`config.mk`:
```
export PLATFORM = ihp-sg13g2
export DESIGN_NAME = jk_drive_sequencer_flat
export DESIGN_NICKNAME = d
export VERILOG_FILES = /design/src/rtl/jk_drive_sequencer_if.sv /design/src/rtl/jk_drive_sequencer.sv /design/src/flat_wrapper.sv
export SDC_FILE = /design/constraint.sdc
export NUM_CORES = 1
export LEC_CHECK = 0
export BUFFER_PORTS_ARGS = -buffer_cell sg13g2_buf_1
export CORE_MARGIN = 17
export CORE_UTILIZATION = 45
export CTS_CLUSTER_DIAMETER = 80
export DETAILED_ROUTE_END_ITERATION = 10
export GPL_TIMING_DRIVEN = 0
export PLACE_DENSITY = 0.7
export SLEW_MARGIN = 40
export SYNTH_ARGS = -nofsm -noshare
export SYNTH_HDL_FRONTEND = slang
export SYNTH_SLANG_ARGS = --single-unit
```
`constraint.sdc`:
```
create_clock -name clk -period 1.3 [get_ports clk]
set_clock_uncertainty 0.05 [all_clocks]
set_input_delay 0.39 -clock clk [delete_from_list [all_inputs] [get_ports clk]]
set_output_delay 0.39 -clock clk [all_outputs]
set_load 0.01 [all_outputs]
```
`src/rtl/jk_drive_sequencer_if.sv`:
```
`default_nettype none
// ============================================================================
// Module      : jk_drive_sequencer_if
// Description : Command handshake bundle feeding the JK drive sequencer.
// Revision    : 1.0 - initial release
// ============================================================================
interface jk_drive_sequencer_if #(
    parameter int WIDTH = 8,
    parameter int CNT_W = 4
) ();
    logic             cmd_valid;
    logic             cmd_ready;
    logic [1:0]       cmd_op;
    logic [WIDTH-1:0] cmd_mask;
    logic [CNT_W-1:0] cmd_repeat;

    modport master (
        output cmd_valid,
        output cmd_op,
        output cmd_mask,
        output cmd_repeat,
        input  cmd_ready
    );

    modport slave (
        input  cmd_valid,
        input  cmd_op,
        input  cmd_mask,
        input  cmd_repeat,
        output cmd_ready
    );
endinterface
`default_nettype wire

```
`src/rtl/jk_drive_sequencer.sv`:
```
`default_nettype none
// ============================================================================
// Module      : jk_drive_sequencer
// Description : Buffers hold/clear/set/toggle commands and replays each as
//               registered J/K vectors for its repeat count.
// Revision    : 1.0 - initial release
// ============================================================================
module jk_drive_sequencer #(
    parameter int WIDTH = 8,
    parameter int DEPTH = 4,
    parameter int CNT_W = 4
) (
    input  wire logic                     clk,
    input  wire logic                     reset,
    jk_drive_sequencer_if.slave           cmd,
    output logic [WIDTH-1:0]              j_out,
    output logic [WIDTH-1:0]              k_out,
    output logic                          busy,
    output logic [$clog2(DEPTH):0]        fifo_count
);

    localparam int AW     = $clog2(DEPTH);
    localparam int CW     = AW + 1;
    localparam int ENTRY_W = 2 + WIDTH + CNT_W;

    localparam logic [CW-1:0]    c_DEPTH    = CW'(DEPTH);
    localparam logic [CNT_W-1:0] c_ONE      = CNT_W'(1);
    localparam logic [CNT_W-1:0] c_ZERO     = '0;

    typedef enum logic [0:0] {
        S_IDLE  = 1'b0,
        S_ISSUE = 1'b1
    } state_t;

    state_t               r_state;
    state_t               w_state_nxt;

    logic [ENTRY_W-1:0]   r_mem [DEPTH];
    logic [AW-1:0]        r_wr_ptr;
    logic [AW-1:0]        r_rd_ptr;
    logic [CW-1:0]        r_count;
    logic [CNT_W-1:0]     r_remaining;
    logic [WIDTH-1:0]     r_j;
    logic [WIDTH-1:0]     r_k;

    logic                 w_ready;
    logic                 w_push;
    logic                 w_pop;
    logic                 w_nonempty;
    logic [ENTRY_W-1:0]   w_head;
    logic [1:0]           w_head_op;
    logic [WIDTH-1:0]     w_head_mask;
    logic [CNT_W-1:0]     w_head_rep;
    logic [CNT_W-1:0]     w_head_rem;
    logic [WIDTH-1:0]     w_head_j;
    logic [WIDTH-1:0]     w_head_k;
    logic [CNT_W-1:0]     w_rem_nxt;
    logic [WIDTH-1:0]     w_j_nxt;
    logic [WIDTH-1:0]     w_k_nxt;

    // Ready depends only on the registered count, so a pop never frees a
    // slot for a push in the same cycle.
    assign w_ready    = (r_count < c_DEPTH);
    assign w_push     = cmd.cmd_valid && w_ready;
    assign w_nonempty = (r_count != '0);

    assign w_head      = r_mem[r_rd_ptr];
    assign w_head_op   = w_head[ENTRY_W-1 -: 2];
    assign w_head_mask = w_head[CNT_W +: WIDTH];
    assign w_head_rep  = w_head[CNT_W-1:0];
    assign w_head_rem  = (w_head_rep == c_ZERO) ? c_ONE : w_head_rep;

    // op[1] selects J (set/toggle), op[0] selects K (clear/toggle).
    assign w_head_j = w_head_mask & {WIDTH{w_head_op[1]}};
    assign w_head_k = w_head_mask & {WIDTH{w_head_op[0]}};

    always_ff @(posedge clk) begin
        if (w_push) begin
            r_mem[r_wr_ptr] <= {cmd.cmd_op, cmd.cmd_mask, cmd.cmd_repeat};
        end
    end

    always_ff @(posedge clk) begin
        if (reset) begin
            r_wr_ptr <= '0;
            r_rd_ptr <= '0;
            r_count  <= '0;
        end else begin
            if (w_push) begin
                r_wr_ptr <= r_wr_ptr + AW'(1);
            end
            if (w_pop) begin
                r_rd_ptr <= r_rd_ptr + AW'(1);
            end
            case ({w_push, w_pop})
                2'b10:   r_count <= r_count + CW'(1);
                2'b01:   r_count <= r_count - CW'(1);
                default: r_count <= r_count;
            endcase
        end
    end

    always_ff @(posedge clk) begin
        if (reset) begin
            r_state     <= S_IDLE;
            r_remaining <= '0;
            r_j         <= '0;
            r_k         <= '0;
        end else begin
            r_state     <= w_state_nxt;
            r_remaining <= w_rem_nxt;
            r_j         <= w_j_nxt;
            r_k         <= w_k_nxt;
        end
    end

    always_comb begin
        w_state_nxt = r_state;
        w_pop       = 1'b0;
        w_rem_nxt   = r_remaining;
        w_j_nxt     = r_j;
        w_k_nxt     = r_k;

        case (r_state)
            S_IDLE: begin
                w_j_nxt = '0;
                w_k_nxt = '0;
                if (w_nonempty) begin
                    w_pop       = 1'b1;
                    w_rem_nxt   = w_head_rem;
                    w_j_nxt     = w_head_j;
                    w_k_nxt     = w_head_k;
                    w_state_nxt = S_ISSUE;
                end
            end

            S_ISSUE: begin
                if (r_remaining == c_ONE) begin
                    // Chain straight into the next command to avoid a bubble.
                    if (w_nonempty) begin
                        w_pop     = 1'b1;
                        w_rem_nxt = w_head_rem;
                        w_j_nxt   = w_head_j;
                        w_k_nxt   = w_head_k;
                    end else begin
                        w_rem_nxt   = '0;
                        w_j_nxt     = '0;
                        w_k_nxt     = '0;
                        w_state_nxt = S_IDLE;
                    end
                end else begin
                    w_rem_nxt = r_remaining - c_ONE;
                end
            end

            default: begin
                w_state_nxt = S_IDLE;
                w_rem_nxt   = '0;
                w_j_nxt     = '0;
                w_k_nxt     = '0;
            end
        endcase
    end

    assign cmd.cmd_ready = w_ready;
    assign j_out         = r_j;
    assign k_out         = r_k;
    assign busy          = (r_state == S_ISSUE);
    assign fifo_count    = r_count;

endmodule
`default_nettype wire

```
`src/flat_wrapper.sv`:
```
// flat-port wrapper written by rule: the top's interface ports become plain ports
module jk_drive_sequencer_flat 
#(
    parameter int WIDTH = 8,
    parameter int DEPTH = 4,
    parameter int CNT_W = 4
)
  (clk, reset, j_out, k_out, busy, fifo_count, cmd_cmd_valid, cmd_cmd_op, cmd_cmd_mask, cmd_cmd_repeat, cmd_cmd_ready);
  jk_drive_sequencer_if #(.WIDTH(WIDTH), .CNT_W(CNT_W)) cmd_i ();
  input  wire logic clk;
  input  wire logic reset;
  output logic [WIDTH-1:0] j_out;
  output logic [WIDTH-1:0] k_out;
  output logic busy;
  output logic [$clog2(DEPTH):0] fifo_count;
  input wire logic [$bits(cmd_i.cmd_valid)-1:0] cmd_cmd_valid;
  input wire logic [$bits(cmd_i.cmd_op)-1:0] cmd_cmd_op;
  input wire logic [$bits(cmd_i.cmd_mask)-1:0] cmd_cmd_mask;
  input wire logic [$bits(cmd_i.cmd_repeat)-1:0] cmd_cmd_repeat;
  output wire logic [$bits(cmd_i.cmd_ready)-1:0] cmd_cmd_ready;
  assign cmd_i.cmd_valid = cmd_cmd_valid;
  assign cmd_i.cmd_op = cmd_cmd_op;
  assign cmd_i.cmd_mask = cmd_cmd_mask;
  assign cmd_i.cmd_repeat = cmd_cmd_repeat;
  assign cmd_cmd_ready = cmd_i.cmd_ready;
  jk_drive_sequencer #(.WIDTH(WIDTH), .DEPTH(DEPTH), .CNT_W(CNT_W)) u_core (.clk(clk), .reset(reset), .cmd(cmd_i), .j_out(j_out), .k_out(k_out), .busy(busy), .fifo_count(fifo_count));
endmodule
```
==> impl_metrics.py <==
metrics = {
    "outcome": {
        "violations": "max-fanout violations",
        "run_status": "finished, violations left",
    },
    "sta": {
        "drv_fanout": 1,
        "hold_viol": 0,
        "fin_hold_ws_ns": 0.193,
        "setup_violations": 0,
        "worst_slew_pin_slew_ns": 0.189,
        "min_period_ns": 1.23,
        "drv_slew": 0,
        "max_freq_mhz": 813,
        "post-route-period-util_pct": 94.7,
        "relSlewSlack_pct": 92.5,
    },
    "place": {
        "gp_congestion": 0.455,
        "dp_hpwl_um": 8430,
        "io_buffers": 37,
        "place_inst": 437,
    },
    "logic_synthesis": {
        "yosysWarnings": 1,
        "post_synth_main_area_contributors": "dfrbpq_1, mux2_1, mux4_1",
        "ys_ff_latch": 86,
        "syn-instance-count": 300,
        "synth_flop_cell": "dfrbpq_1",
        "netlist.top_cell.by_area": "dfrbpq_1",
        "synth.distinct_cells": 31,
        "syn_area_um2": 7150,
        "syn_area_per_cell_um2": 23.8,
        "synth.most_common_cell": "dfrbpq_1",
        "netlist_top_cells_count": "dfrbpq_1, mux2_1, nand2_1",
        "synth_top_area_share_pct": 58.9,
        "ys_seq_area_share_pct": 58.9,
    },
    "die": {
        "coreArea_um2": 15200,
        "die_y_um": 160,
        "rows": 32,
        "start_util_pct": 47.0,
        "die-area_um2": 25600,
        "io_pins": 38,
        "die_w_um": 160,
        "taps": 0,
    },
    "global_routing": {
        "first_global_vias": 2810,
        "overflow": 0,
        "grt_max_degree": 17,
        "grt_antenna_before_repair": 0,
        "grt_pass1_wl_um": 18300,
        "grtUsageTotal_pct": 6.39,
    },
    "clock_network": {
        "cts_buffer_depth": 2,
        "clk_latency_ns": 0.33,
        "path_clk_slew_ns": 0.03,
        "cts_root_buf": "buf_4",
        "hold_buffers": 0,
        "cts_sinks": 86,
        "tritoncts": "done",
        "cts_htree_levels": 4,
        "numCtsBuffers": 17,
    },
    "drt": {
        "route.detailed.drc": 0,
        "wl_metal2_um": 6250,
        "drtAntennaViolNets": 0,
        "routed_wl_um": 11700,
        "routed-wl-metal3_um": 5270,
        "dr.first_iter.drc_count": 109,
        "first_pass_iters": 4,
        "metal4_length_um": 142,
        "wl_per_cell_um": 24.4,
        "vias": 2603,
        "viasPerCell": 5.45,
    },
    "finish": {
        "synthToLayoutAreaGrowth_pct": 23.8,
        "instances_no_fill": 478,
        "n_antenna_cell": 0,
        "nNetsFinal": 487,
        "drive_above_1_share_pct": 12.8,
    },
    "critical_path": {
        "crit_family": "buffers and inverters",
        "cp.buffers_inverters": 4,
        "worstSetupStartpointType": "register",
        "cp_data_arrival_time_ns": 1.40,
        "crit_top_cell": "buf_4",
        "critPathMaxFanout": 8,
        "cp_slowest_cell": "dfrbpq_2",
        "critPathCaptureType": "register",
        "crit_type": "reg2reg",
        "cp_cell_sequence": "nor2b_2 -> buf_8 -> and3_1 -> buf_2 -> buf_4 -> buf_4 -> mux2_1",
        "slowest_delay_ns": 0.21,
        "cp_data_required_time_ns": 1.47,
    },
    "power": {
        "p_int_mw": 6.52,
        "power.share.clock_pct": 19.8,
        "switchingPower_mw": 1.69,
        "vdd_drop_max_mv": 13.3,
        "static-leakage-power_nw": 455,
        "pwr-share-seq_pct": 59.1,
        "comb_power_share_pct": 21.1,
        "swShare_pct": 20.6,
        "cellPowerDensity_nw_per_um2": 929,
        "p_total_mw": 8.22,
    },
    "hold_path": {
        "hp-class": "in2reg",
    },
    "run": {
        "drv_cap": 0,
    },
}
[per-layer routing]
metal / up-vias / track usage (%) / part of all wire (%)
Metal1: 1409 / - / -
Metal5: - / 0 / 0
Metal3: 29 / 10.3 / 45
Metal4: 0 / 0 / 1.2
Metal2: 1165 / 15.9 / 54
[kinds of logic (layout without fill, tap and decap cells)]
kind of cell / count (synthesis) / in the layout / synth area share [%]
AO/OA/AOI/OAI: 35 / 35 / 4.72
XOR/XNOR: 6 / 6 / 1.22
buffers and inverters: 20 / 113 / 3.27
flip-flops: 86 / 86 / 58.9
multiplexers: 71 / 71 / 22.0
other: 1 / 86 / 0.101
AND/OR/NAND/NOR: 81 / 81 / 9.74
[flip-flops by register name (all words and copies together), names as in the netlist, named ones only]
register,cells
u_core.busy,1
u_core.fifo_count,3
u_core.j_out,8
u_core.k_out,8
u_core.r_mem,56
u_core.r_rd_ptr,2
u_core.r_remaining,4
u_core.r_wr_ptr,2
[worst min-delay path, stage by stage]
cell and delay, ns:
buf_1 0.06, nand2b_1 0.07, a221oi_1 0.03
[power by group through the flow]
stage / clock network (mW) / registers [mW] / logic (mW)
3_5_place_dp: 0 / 4.89 / 1.62
5_1_grt: 1.77 / 4.91 / 1.92
4_1_cts: 1.67 / 4.85 / 1.66
6_report: 1.63 / 4.86 / 1.73
3_3_place_gp: 0 / 4.89 / 1.52
2_1_floorplan: 0 / 4.83 / 1.21
[per-stage QoR]
stage / cell area (um2) / setup TNS (ns) / util, % / worst slack [ns]
global route: 8850 / -0.0233 / 58.2 / -0.00620
floorplan: 7770 / 0 / - / 0.00559
finish: 8850 / 0 / 58.2 / 0.0692
detailed placement: 8140 / -23.22 / 53.5 / -0.557
CTS: 8700 / 0 / 57.2 / 0.000275
global placement: 8040 / -9.21 / 52.8 / -0.247
[cell type report]
type                    instances  area, um2
tie cells                      86        624
plain buffers                  16        218
clock inverters                10       54.4
clock buffers                  17        392
inverters                       3       16.3
flip-flops and latches         86       4220
multi-input cells             193       2730
fillers                       769       6360
repair buffers                 67        599
[cell usage in the layout (no fill, tap or decap), types with 4 or more instances in the layout]
cell type	instances
nor2b_1	16
mux2_1	53
buf_2	9
tiehi	86
mux4_1	14
buf_1	58
nor2b_2	4
buf_4	8
nor2_1	9
or2_1	4
inv_1	13
mux2_2	4
dfrbpq_1	83
nand2_1	26
a21oi_1	5
buf_8	25
o21ai_1	24
[final timing paths]
kind                            depth (start not counted)  slack [ns]                  from                     to
worst max-delay path                                    7        0.07  u_core.fifo_count[2]     u_core.r_mem[3][5]
worst min-delay path                                    3        0.19                 reset  u_core.r_remaining[1]
worst max register to register                          7        0.07  u_core.fifo_count[2]     u_core.r_mem[3][5]
worst min register to register                          1        0.27    u_core.r_mem[3][4]     u_core.r_mem[3][4]
[what timing repair did]
item,4_1_cts,5_1_grt
resized for setup,15,14
pin swaps,1,3
setup endpoints to repair,54,52
setup buffers,9,7
Note: power is estimated with default switching activity, not from simulation.
